<file path="config.mk">
export PLATFORM = ihp-sg13g2
export DESIGN_NAME = elevator_controller
export DESIGN_NICKNAME = d
export VERILOG_FILES = /design/src/rtl/elevator_pkg.sv /design/src/rtl/call_scanner.sv /design/src/rtl/elevator_controller.sv
export SDC_FILE = /design/constraint.sdc
export NUM_CORES = 1
export LEC_CHECK = 0
export BUFFER_PORTS_ARGS = -buffer_cell sg13g2_buf_2
export CAP_MARGIN = 20
export CORE_AREA = 18 18 87 90
export CTS_BUF_LIST = sg13g2_buf_4 sg13g2_buf_8 sg13g2_buf_16
export DETAILED_ROUTE_END_ITERATION = 10
export DIE_AREA = 0 0 105 108
export GPL_TIMING_DRIVEN = 0
export PLACE_DENSITY = 0.8
export SLEW_MARGIN = 20
export SYNTH_ARGS = -nofsm -noshare
export SYNTH_HDL_FRONTEND = slang
export SYNTH_SLANG_ARGS = --single-unit
</file>
<file path="constraint.sdc">
create_clock -name clk -period 1.8 [get_ports clk]
set_input_delay 0.36 -clock clk [delete_from_list [all_inputs] [get_ports clk]]
set_output_delay 0.36 -clock clk [all_outputs]
set_load 0.01 [all_outputs]
</file>
<file path="src/rtl/elevator_pkg.sv">
// Shared encodings for the elevator controller: FSM states, travel direction
// and the floor names inherited from the 3-floor design.
package elevator_pkg;

  typedef enum logic [2:0] {
    ST_IDLE  = 3'd0,
    ST_UP    = 3'd1,
    ST_DOWN  = 3'd2,
    ST_DOOR  = 3'd3,
    ST_EMERG = 3'd4
  } state_t;

  typedef enum logic {
    DIR_DOWN = 1'b0,
    DIR_UP   = 1'b1
  } dir_t;

  localparam int FLOOR_1ST = 0;
  localparam int FLOOR_2ND = 1;
  localparam int FLOOR_3RD = 2;

endpackage

</file>
<file path="src/rtl/call_scanner.sv">
// Combinational summary of the pending-call vector relative to one floor:
// any call above it, any call below it, and a call at that floor itself.
module call_scanner
  import elevator_pkg::*;
#(
  parameter int NUM_FLOORS = 3,
  parameter int FLOOR_W    = 2
) (
  input  logic [NUM_FLOORS-1:0] pending,
  input  logic [FLOOR_W-1:0]    current_floor,
  output logic                  any_above,
  output logic                  any_below,
  output logic                  here
);

  // NOTE: every output gets a default before the loop, so no path through
  // this block leaves one unassigned and no latch is inferred.
  always_comb begin
    any_above = 1'b0;
    any_below = 1'b0;
    here      = 1'b0;
    for (int i = 0; i < NUM_FLOORS; i++) begin
      if (FLOOR_W'(i) > current_floor) any_above = any_above | pending[i];
      if (FLOOR_W'(i) < current_floor) any_below = any_below | pending[i];
      if (FLOOR_W'(i) == current_floor) here = pending[i];
    end
  end

endmodule

</file>
<file path="src/rtl/elevator_controller.sv">
// NUM_FLOORS elevator controller: latched calls, SCAN direction policy, timed
// door with weight hold and an SOS emergency state. All outputs are registered.
module elevator_controller
  import elevator_pkg::*;
#(
  parameter int NUM_FLOORS   = 3,
  parameter int FLOOR_W      = 2,
  parameter int TRAVEL_TICKS = 3,
  parameter int DOOR_TICKS   = 2
) (
  input  logic                  clk,
  input  logic                  rst_n,
  input  logic                  tick,
  input  logic [NUM_FLOORS-1:0] call_button,
  input  logic                  sos_button,
  input  logic                  weight_sensor,
  output logic [NUM_FLOORS-1:0] floor_led,
  output logic [NUM_FLOORS-1:0] call_led,
  output logic                  up_led,
  output logic                  down_led,
  output logic                  door_led,
  output logic                  weight_led,
  output logic                  sos_led,
  output logic                  emergency_led,
  output logic [FLOOR_W-1:0]    current_floor
);

  localparam int TW = $clog2(TRAVEL_TICKS + 1);
  localparam int DW = $clog2(DOOR_TICKS + 1);
  localparam logic [TW-1:0]         TRAVEL_LOAD = TW'(TRAVEL_TICKS);
  localparam logic [DW-1:0]         DOOR_LOAD   = DW'(DOOR_TICKS);
  localparam logic [NUM_FLOORS-1:0] ONE         = NUM_FLOORS'(1);

  state_t                  state, state_nxt;
  dir_t                    dir, dir_nxt;
  logic [FLOOR_W-1:0]      floor_nxt, arrive_floor;
  logic [NUM_FLOORS-1:0]   pending, pending_nxt, floor_mask;
  logic [TW-1:0]           travel_cnt, travel_nxt;
  logic [DW-1:0]           door_cnt, door_nxt;
  logic                    door_led_nxt, door_btn;
  logic                    go_up, go_down;
  logic                    cur_above, cur_below, cur_here;
  logic                    arr_above, arr_below, arr_here;

  // Floor the car reaches when the running travel count expires.
  assign arrive_floor = (state == ST_DOWN) ? current_floor - FLOOR_W'(1)
                                           : current_floor + FLOOR_W'(1);

  call_scanner #(.NUM_FLOORS(NUM_FLOORS), .FLOOR_W(FLOOR_W)) u_scan_cur (
    .pending       (pending),
    .current_floor (current_floor),
    .any_above     (cur_above),
    .any_below     (cur_below),
    .here          (cur_here)
  );

  call_scanner #(.NUM_FLOORS(NUM_FLOORS), .FLOOR_W(FLOOR_W)) u_scan_arr (
    .pending       (pending),
    .current_floor (arrive_floor),
    .any_above     (arr_above),
    .any_below     (arr_below),
    .here          (arr_here)
  );

  always_comb begin
    state_nxt   = state;
    dir_nxt     = dir;
    floor_nxt   = current_floor;
    travel_nxt  = travel_cnt;
    door_nxt    = door_cnt;
    floor_mask  = ONE << current_floor;
    door_btn    = (call_button & floor_mask) != '0;
    // SCAN: keep the current direction while it has work, else reverse.
    go_up       = cur_above && (dir == DIR_UP || !cur_below);
    go_down     = cur_below && (dir == DIR_DOWN || !cur_above);

    // A press at the open door's own floor re-opens the door instead of latching.
    unique case (state)
      ST_DOOR:  pending_nxt = pending | (call_button & ~floor_mask);
      ST_EMERG: pending_nxt = pending;
      default:  pending_nxt = pending | call_button;
    endcase

    case (state)
      ST_IDLE: begin
        if (tick) begin
          if (cur_here) begin
            pending_nxt = pending_nxt & ~floor_mask;
            door_nxt    = DOOR_LOAD;
            state_nxt   = ST_DOOR;
          end else if (!weight_sensor && go_up) begin
            travel_nxt = TRAVEL_LOAD;
            dir_nxt    = DIR_UP;
            state_nxt  = ST_UP;
          end else if (!weight_sensor && go_down) begin
            travel_nxt = TRAVEL_LOAD;
            dir_nxt    = DIR_DOWN;
            state_nxt  = ST_DOWN;
          end
        end
      end
      ST_UP, ST_DOWN: begin
        if (tick) begin
          travel_nxt = travel_cnt - TW'(1);
          if (travel_nxt == '0) begin
            floor_nxt = arrive_floor;
            if (arr_here) begin
              pending_nxt = pending_nxt & ~(ONE << arrive_floor);
              door_nxt    = DOOR_LOAD;
              state_nxt   = ST_DOOR;
            end else if ((state == ST_UP) ? arr_above : arr_below) begin
              travel_nxt = TRAVEL_LOAD;
            end else begin
              state_nxt = ST_IDLE;
            end
          end
        end
      end
      ST_DOOR: begin
        if (weight_sensor || door_btn) begin
          door_nxt = DOOR_LOAD;
        end else if (tick) begin
          door_nxt = door_cnt - DW'(1);
          if (door_nxt == '0) state_nxt = ST_IDLE;
        end
      end
      ST_EMERG: begin
        if (tick && !sos_button) state_nxt = ST_IDLE;
      end
      default: state_nxt = ST_IDLE;
    endcase

    // SOS overrides whatever the tick or a call would have done this cycle.
    if (sos_button) begin
      state_nxt   = ST_EMERG;
      dir_nxt     = dir;
      floor_nxt   = current_floor;
      pending_nxt = '0;
      travel_nxt  = '0;
      door_nxt    = door_cnt;
    end

    door_led_nxt = (state_nxt == ST_DOOR) ||
                   (state_nxt == ST_EMERG &&
                    (state == ST_DOOR || (state == ST_EMERG && door_led)));
  end

  // NOTE: non-blocking assignments make every register update from the values
  // held before the edge, regardless of statement order.
  always_ff @(posedge clk) begin
    if (!rst_n) begin
      state         <= ST_IDLE;
      dir           <= DIR_UP;
      current_floor <= '0;
      pending       <= '0;
      travel_cnt    <= '0;
      door_cnt      <= '0;
      floor_led     <= ONE;
      call_led      <= '0;
      up_led        <= 1'b0;
      down_led      <= 1'b0;
      door_led      <= 1'b0;
      weight_led    <= 1'b0;
      sos_led       <= 1'b0;
      emergency_led <= 1'b0;
    end else begin
      state         <= state_nxt;
      dir           <= dir_nxt;
      current_floor <= floor_nxt;
      pending       <= pending_nxt;
      travel_cnt    <= travel_nxt;
      door_cnt      <= door_nxt;
      floor_led     <= ONE << floor_nxt;
      call_led      <= pending_nxt;
      up_led        <= (state_nxt == ST_UP);
      down_led      <= (state_nxt == ST_DOWN);
      door_led      <= door_led_nxt;
      weight_led    <= weight_sensor;
      sos_led       <= (state_nxt == ST_EMERG);
      emergency_led <= (state_nxt == ST_EMERG);
    end
  end

endmodule

</file>
Word level (Yosys, flattened, before mapping):

Index checks and enable logic that the tools add are counted.

* add/sub/neg operators: 4
* order comparisons: 10
* equality and inequality tests: 20
* shift operators: 3
* multiplexer cells: 62
* bitwise logic cells: 18
* reductions and logical operators: 30

Operators with widths (number)
* $mux 3: 18
* $mux 2: 20
* $mux 1: 19
* $and 3x3->3: 4
* $eq 3x2->1 const B: 4
* $ne 2x2->1 const B: 6
* $pmux 3 s2: 2
* $pmux 3 s4: 1
* $reduce_and 5->1: 2
* $shl 1x2->3 const A: 3
* $logic_not 2->1: 4
* $lt 1x2->1 const A: 4
* $reduce_and 8->1: 1
* $logic_and 1x1->1: 7
* $eq 3x1->1 const B: 2
* $eq 3x3->1 const B: 2
* $ne 3x3->1 const B: 2
* $not 3->3: 2
* $or 1x1->1: 6
* $or 3x3->3: 2
* $pmux 2 s3: 1
* $reduce_bool 3->1: 2
* $sub 2x1->2 const B: 3
* $logic_or 1x1->1: 5
* other kinds (12): 25

* bits in registers: 21
* output and inout port bits: 14

Logic depth before layout (Yosys ltp):

Gate-level depths: netlist of the first run.

* depth in word-level cells: 18
* gate-level depth with buffers: 8

Cells and area by module:

A second synthesis of the first run with hierarchy kept.

* cell total of the unflattened synthesis: 203
* area, all modules: 2774.2 um^2

By module, submodules not included
* elevator_controller: times used 1, cells each 183, area an instance 2571.0 um^2
* call_scanner: times used 2, cells each 10, area an instance 101.6 um^2

Worst setup path before layout of the first run:

Ideal clock, no wire load.

* path type: in2reg
* from: input port call_button[0]
* to: register up_led
* library setup time: 0.119 ns
* arrival time: 1.309 ns
* path slack: 0.372 ns
* cell stages on the path: 7
* buffers on the path: 0
* cell sequence: mux2_1 a221oi_1 a21o_2 nand2_2 a21o_1 a221oi_1 and3_1

* longest elaborated chain between the ends: 7

Ends and longest elaborated chain
* start: declaration: line elevator_controller.sv:14 `input logic [NUM_FLOORS-1:0] call_button,`
* $and 3x3->3: line elevator_controller.sv:72 `door_btn = (call_button & floor_mask) != '0;`
* $reduce_bool 3->1: line elevator_controller.sv:72
* $logic_or 1x1->1: line elevator_controller.sv:120 `if (weight_sensor || door_btn) begin`
* $mux 3: line elevator_controller.sv:120
* $pmux 3 s4: line elevator_controller.sv:84 `case (state)`
* $mux 3: line elevator_controller.sv:134 `if (sos_button) begin`
* $eq 3x1->1: line elevator_controller.sv:175 `up_led <= (state_nxt == ST_UP);`
* end signal: assignment: line elevator_controller.sv:175
* end: declaration: line elevator_controller.sv:19 `output logic up_led,`

Every way passes these cells.
A chain may end at the register's enable or synchronous reset.

Worst setup path after layout of the first run:

* from: register state[1]
* to: register door_led

* longest elaborated chain between the ends: 18
* elaborated cells on any way between the ends: 47
* classes of those cells: order compare: 5; eq/ne: 8; mux: 24; bitwise: 3; reduce/logical: 7

Ends and longest elaborated chain
* start: declaration: line elevator_controller.sv:34 `state_t state, state_nxt;`
* start signal: assignment: line elevator_controller.sv:167 `state <= state_nxt;`
* $eq 3x2->1: line elevator_controller.sv:46, elevator_controller.sv:84
* $mux 2: line elevator_controller.sv:46 `assign arrive_floor = (state == ST_DOWN) ? current_floor - FLOOR_W'(1)`
* $lt 1x2->1: line call_scanner.sv:24 `if (FLOOR_W'(i) < current_floor) any_below = any_below | pending[i];`
* $mux 1: line call_scanner.sv:24
* $or 1x1->1: line call_scanner.sv:24
* $mux 1: line call_scanner.sv:24
* $or 1x1->1: line call_scanner.sv:24
* $mux 1: line call_scanner.sv:24
* [2 not listed]
* $mux 3: line elevator_controller.sv:107 `if (arr_here) begin`
* $mux 3: line elevator_controller.sv:105 `if (travel_nxt == '0) begin`
* $mux 3: line elevator_controller.sv:103 `if (tick) begin`
* $pmux 3 s4: line elevator_controller.sv:84
* $mux 3: line elevator_controller.sv:134
* $eq 3x3->1: line elevator_controller.sv:144 `(state_nxt == ST_EMERG &&`
* $logic_and 1x1->1: line elevator_controller.sv:144
* $logic_or 1x1->1 (*): line elevator_controller.sv:143 `door_led_nxt = (state_nxt == ST_DOOR) ||`
* end signal: assignment: line elevator_controller.sv:177 `door_led <= door_led_nxt;`
* end: declaration: line elevator_controller.sv:21 `output logic door_led,`

Mark *: on every way between the ends. The rest lies on a longest branch, timed or not.

==> results of run 1 <==
[synthesized netlist by cell type, drive strengths merged (3+ instances only)]
library cell	count	area, um2
or2	6	54.43
nor2b	6	61.69
nand2b	7	68.95
nand2	19	141.5
nor2	28	203.2
a22oi	7	75.94
a21o	5	65.32
a21oi	15	136.1
and2	4	36.29
buf	7	76.20
inv	13	72.58
xnor2	3	43.55
dfrbpq	20	979.8
nand3	10	90.72
o21ai	21	190.5
a221oi	5	72.58
nor3	11	99.79
mux2	5	90.72
[cells by family (layout without fill, tap and decap cells)]
family	Yosys count	count (layout)	synth area share [%]
simple gates	97	97	31.33
compound gates	53	53	20.33
flops	20	20	36.86
buf+inv	20	53	5.598
mux	5	5	3.413
xor+xnor	4	4	2.185
other cells	1	20	0.2731
[sequential cells by signal (all words and copies together) (netlist names)]
register       cells
floor_led          3
travel_cnt         2
door_led           1
up_led             1
door_cnt           2
pending            3
weight_led         1
down_led           1
current_floor      2
emergency_led      1
dir                1
state              2
[cell type report]
| class | count | area, um2 | area share (%) |
|---|---|---|---|
| Sequential cell | 20 | 979.8 | 31.38 |
| Clock buffer | 5 | 72.58 | 2.324 |
| Multi-Input combinational cell | 159 | 1533 | 49.10 |
| Tie cell | 20 | 145.2 | 4.648 |
| Buffer | 7 | 76.20 | 2.440 |
| Timing Repair Buffer | 28 | 243.1 | 7.786 |
| Inverter | 13 | 72.58 | 2.324 |
[metal layers]
layer   part of all wire (%)  up-vias  global-route usage, %
Metal5                  0.28        -                      0
Metal4                   7.3        2                 0.6579
Metal3                    45       55                  11.28
Metal2                    47      675                  16.78
Metal1                     -      792                      -
[critical path, delay by kind of cell, from the launching register on]
kind / cells / cell delay [ns]
flops: 1 / 0.18
buf+inv: 3 / 0.37
simple gates: 3 / 0.58
compound gates: 4 / 0.41
[worst min path at each step]
stage	startpoint	endpoint	slack (ns)	depth (start not counted)
final	door_cnt[1]	door_cnt[1]	0.33	2
after global routing	rst_n	floor_led[0]	0.35	2
after CTS	door_cnt[1]	door_cnt[1]	0.33	2
after detailed placement	door_cnt[1]	door_cnt[1]	0.32	2
after global placement	door_cnt[1]	door_cnt[1]	0.32	2
after floorplan	door_cnt[1]	door_cnt[1]	0.29	2
[repair_timing]
item | 4_1_cts | 5_1_grt
gates resized for setup | 0 | 2
setup buffers | 0 | 1
endpoints found under the setup margin | 0 | 3
[metrics by stage]
step                util [%]  setup slack (ns)  hold slack (ns)
global placement       63.75           0.05021           0.3160
detailed placement     64.84           0.04789           0.3158
CTS                    66.39           0.05835           0.3269
global route           66.86           0.02512           0.3547
floorplan                  -            0.3719           0.2943
finish                 66.86            0.1384           0.3286
[power groups by stage]
stage | combinational (W) | clock (W) | sequential, W
2_1_floorplan | 0.0000626 | 0 | 0.000621
3_3_place_gp | 0.0000930 | 0 | 0.000621
3_5_place_dp | 0.0000964 | 0 | 0.000621
4_1_cts | 0.0000966 | 0.000204 | 0.000614
5_1_grt | 0.000112 | 0.000220 | 0.000615
6_report | 0.000101 | 0.000193 | 0.000615
==> results.json, run 1 <==
{
  "fin_crit_sh_pct": 92.31,
  "gp_congestion": 0.4948,
  "slew_headroom_pct": 87.90,
  "start_util_pct": 56.92,
  "pin_count": 22,
  "yosysWarnings": 1,
  "tns_ns": 0,
  "status": "finished clean",
  "p_leak_nw": 111.2,
  "drv_fanout": 0,
  "synth_cells": 200,
  "max_cap_viol_count": 0,
  "cp-endpoint": "door_led",
  "worstMarginPinSlew_ns": 0.3033,
  "slew_violations": 0,
  "ir_drop_mv": 3.132,
  "clkPwrFrac_pct": 21.3,
  "hold_violations": 0,
  "grt_pass1_wl_um": 8956,
  "drc": 0,
  "postRouteAntennaNets": 0,
  "cts_buffers": 5,
  "clkSinkCount": 20,
  "pwr-share-seq_pct": 67.6,
  "cts_buffer_depth": 2,
  "layout_min_cycle_time_ns": 1.662,
  "post_drt_wl_per_cell_um": 21.45,
  "setup_viol": 0,
  "final_common_cell": "nor2_1",
  "io_buffers": 20,
  "path_class": "flip-flop to flip-flop",
  "clkLatencyLatePin_ns": 0.19,
  "start_kind": "flip-flop",
  "hold_buffers": 0,
  "place_hpwl_um": 4428,
  "wl_metal3_um": 2433,
  "viasPerCell": 6.048,
  "slowest_delay_ns": 0.23,
  "nets": 262,
  "fin_skew_ns": 0.002521,
  "rr_startpoint": "state[1]",
  "drt-pass1-iter-count": 4,
  "syn2layout_area_growth_pct": 17.47,
  "cp_max_fo": 8,
  "critPathLaunch": "state[1]",
  "grt_overflow": 0,
  "fmax_mhz": 601.8,
  "dp.cells": 246,
  "tap_cells": 0,
  "syn_area_per_cell_um2": 13.29,
  "fillers": 247,
  "min_path_type": "flip-flop to flip-flop",
  "p_comb_share_pct": 11.1,
  "drive_gt1_share_pct": 14.68,
  "ys.flop_type": "dfrbpq_1",
  "synth_area_um2": 2658,
  "end_kind": "flip-flop",
  "die_h_um": 108,
  "grt_pass1_vias": 1526,
  "reg2reg_depth": 10,
  "rrSetupSlack_ns": 0.14,
  "power_density_nw_per_um2": 291.2,
  "p_total_w": 0.0009094,
  "routed_wl_um": 5405,
  "yosys_register_bits": 20,
  "cts_root_buffer": "buf_4",
  "rsz0062_at_grt": "no",
  "route.metal4.wl_um": 394,
  "h-tree-depth": 2,
  "timing.rr.end": "door_led",
  "core_area_um2": 4670,
  "rows": 18,
  "crit_slowest_cell": "nor3_1",
  "grt_max_degree": 9,
  "postPlaceCellArea_um2": 3028,
  "dr.first_iter.drc_count": 186,
  "grt_usage_pct": 7.029,
  "synth.distinct_cells": 32,
  "final_area_um2": 3123,
  "clkTransAtPathRegs_ns": 0.04,
  "cts_tree": "built",
  "path_cells": "buf_4, buf_1, nor2b_2, a21oi_1, nor3_1, or2_1, a21o_1, a221oi_1, buf_2, o21ai_1",
  "ys_seq_area_share_pct": 36.86,
  "antenna_found_initial": 0,
  "layout.cells.non_filler": 252,
  "switching_share_pct": 17.73,
  "p_switching_w": 0.0001612,
  "die_x_um": 105,
  "arrival_ns": 1.72,
  "p_int_w": 0.0007480,
  "worstPathRequired_ns": 1.85,
  "dieArea_um2": 11340,
  "wl_metal2_um": 2561,
  "via_count": 1524,
  "final_cell_mix": "28 x nor2_1, 23 x buf_2, 21 x o21ai_1",
  "diodes": 0
}
Note: power is estimated with default switching activity, not from simulation.
==> run 2, diff against run 1 <==
--- a/config.mk
+++ b/config.mk
@@ -8,11 +8,13 @@
 export BUFFER_PORTS_ARGS = -buffer_cell sg13g2_buf_2
 export CAP_MARGIN = 20
 export CORE_AREA = 18 18 87 90
-export CTS_BUF_LIST = sg13g2_buf_4 sg13g2_buf_8 sg13g2_buf_16
+export CTS_BUF_LIST = sg13g2_buf_16
+export CTS_CLUSTER_SIZE = 6
 export DETAILED_ROUTE_END_ITERATION = 10
 export DIE_AREA = 0 0 105 108
 export GPL_TIMING_DRIVEN = 0
 export PLACE_DENSITY = 0.8
+export RECOVER_POWER = 50
 export SLEW_MARGIN = 20
 export SYNTH_ARGS = -nofsm -noshare
 export SYNTH_HDL_FRONTEND = slang
==> run 2 against run 1 <==
  * Via count increased by 2.1%
  * Die area did not move
  * Sequential share of layout area shrank 1.1 points
  * Critical path type unchanged
  * Sequential power hardly changed
  * Critical path depth down 3
  * Clock skew shrank 0.0018 ns
  * Non-clock buffer count shrank 1
  * Register-to-register slack got worse by 0.04 ns
==> results.json, run 2 (synthesis gave the netlist of run 1 again) <==
{
  "fin_skew_ns": 0.0007617,
  "drive_gt1_share_pct": 8.367,
  "start_util_pct": 56.92,
  "die_x_um": 105,
  "setup_viol": 0,
  "min_path_type": "flip-flop to flip-flop",
  "pre_cts_ws_ns": 0.04789,
  "crit_family": "compound AO/OA/AOI/OAI gates",
  "pin_count": 22,
  "p_leak_nw": 107.1,
  "drt-pass1-iter-count": 4,
  "cts_tree": "built",
  "p_total_w": 0.001254,
  "cts_buffers": 5,
  "core_area_um2": 4670,
  "max_cap_viol_count": 0,
  "path_cells": "mux2_1, a221oi_1, a21o_2, nand2_2, a21o_1, a221oi_1, and3_1",
  "layout_min_cycle_time_ns": 1.702,
  "diodes": 0,
  "drv_fanout": 0,
  "hold_violations": 0,
  "grt_max_degree": 9,
  "ir_drop_mv": 3.917,
  "top_regs": "floor_led (3), pending (3)",
  "holdWs_ns": 0.3193,
  "start_kind": "flip-flop",
  "postCtsSetupBuffers": 0,
  "cts_buffer_depth": 2,
  "grt_pass1_vias": 1571,
  "slowest_delay_ns": 0.28,
  "reg2reg_depth": 7,
  "postRouteAntennaNets": 0,
  "fmax_mhz": 587.6,
  "holdPathStages": 2,
  "fin_crit_sh_pct": 94.54,
  "grt_usage_pct": 7.302,
  "via_count": 1556,
  "h-tree-depth": 2,
  "path_class": "flip-flop to flip-flop",
  "routed_wl_um": 5627,
  "syn2layout_area_growth_pct": 21.84,
  "dp.cells": 246,
  "final_common_cell": "nor2_1",
  "tns_ns": 0,
  "gp_congestion": 0.4948,
  "worstPathRequired_ns": 1.81,
  "nets": 261,
  "cp_num_cells": 7,
  "clkSinkCount": 20,
  "cts_root_buffer": "buf_16",
  "dieArea_um2": 11340,
  "clkLatencyLatePin_ns": 0.13,
  "io_buffers": 20,
  "power_density_nw_per_um2": 387.3,
  "tap_cells": 0,
  "drc": 0,
  "worstMarginPinSlew_ns": 0.3066,
  "grt_pass1_wl_um": 9273,
  "rows": 18,
  "critPathMostFrequentCell": "a221oi_1",
  "rsz0062_at_grt": "no",
  "cp_max_fo": 7,
  "viasPerCell": 6.199,
  "dr.first_iter.drc_count": 138,
  "antenna_found_initial": 0,
  "crit_slowest_cell": "dfrbpq_1",
  "slew_headroom_pct": 87.77,
  "status": "finished clean",
  "final_cell_mix": "28 x nor2_1, 24 x buf_1, 21 x o21ai_1",
  "post_drt_wl_per_cell_um": 22.42,
  "grt_overflow": 0,
  "slew_violations": 0,
  "timing.final.ws_setup_ns": 0.09830,
  "clkTransAtPathRegs_ns": 0.02,
  "place_hpwl_um": 4428,
  "rrSetupSlack_ns": 0.1,
  "die_h_um": 108,
  "arrival_ns": 1.71,
  "layout.cells.non_filler": 251,
  "end_kind": "flip-flop",
  "worst-path-buf-inv": 0
}
[run 2: layout make-up]
cell class	instances	area (um2)
Multi-Input combinational cell	159	1530
Fill cell	242	1432
Sequential cell	20	979.8
Clock buffer	5	226.8
Timing Repair Buffer	27	208.7
Tie cell	20	145.2
Buffer	7	76.20
Inverter	13	72.58
[run 2: worst reg2reg max path: stages (launching register included)]
cell and delay (ns):
dfrbpq_1 0.28, mux2_1 0.20, a221oi_1 0.27, a21o_2 0.21, nand2_2 0.05, a21o_1 0.11
a221oi_1 0.27, and3_1 0.19
[run 2: what timing repair did]
| action | in CTS | in global routing |
|---|---|---|
| gates resized for setup | 0 | 3 |
| hold buffers | 0 | 0 |
| endpoints found under the setup margin | 0 | 3 |
[run 2: where the power goes]
group | switching (W) | total, W | internal, W
combinational | 0.0000631 | 0.0000982 | 0.0000351
sequential | 0.00000637 | 0.000617 | 0.000611
clock | 0.000136 | 0.000539 | 0.000403
total | 0.000205 | 0.00125 | 0.00105
[run 2: final timing paths]
path / startpoint / to
worst min-delay path: door_cnt[1] / door_cnt[1]
worst max register to register: current_floor[1] / up_led
worst min register to register: door_cnt[1] / door_cnt[1]
worst max-delay path: current_floor[1] / up_led
[run 2: through the flow]
stage               instance area [um2]  util [%]
finish                             3239     69.35
detailed placement                 3028     64.84
floorplan                          2796         -
CTS                                3255     69.70
global placement                   2977     63.75
global route                       3239     69.35
[run 2: routing by layer]
layer | wire [um] | share of wire [%] | track usage [%] | up-vias
Metal1 | - | - | - | 792
Metal2 | 2708 | 48 | 17.27 | 693
Metal3 | 2418 | 43 | 11.38 | 67
Metal4 | 485 | 8.6 | 1.275 | 4
Metal5 | 15 | 0.27 | 0 | -
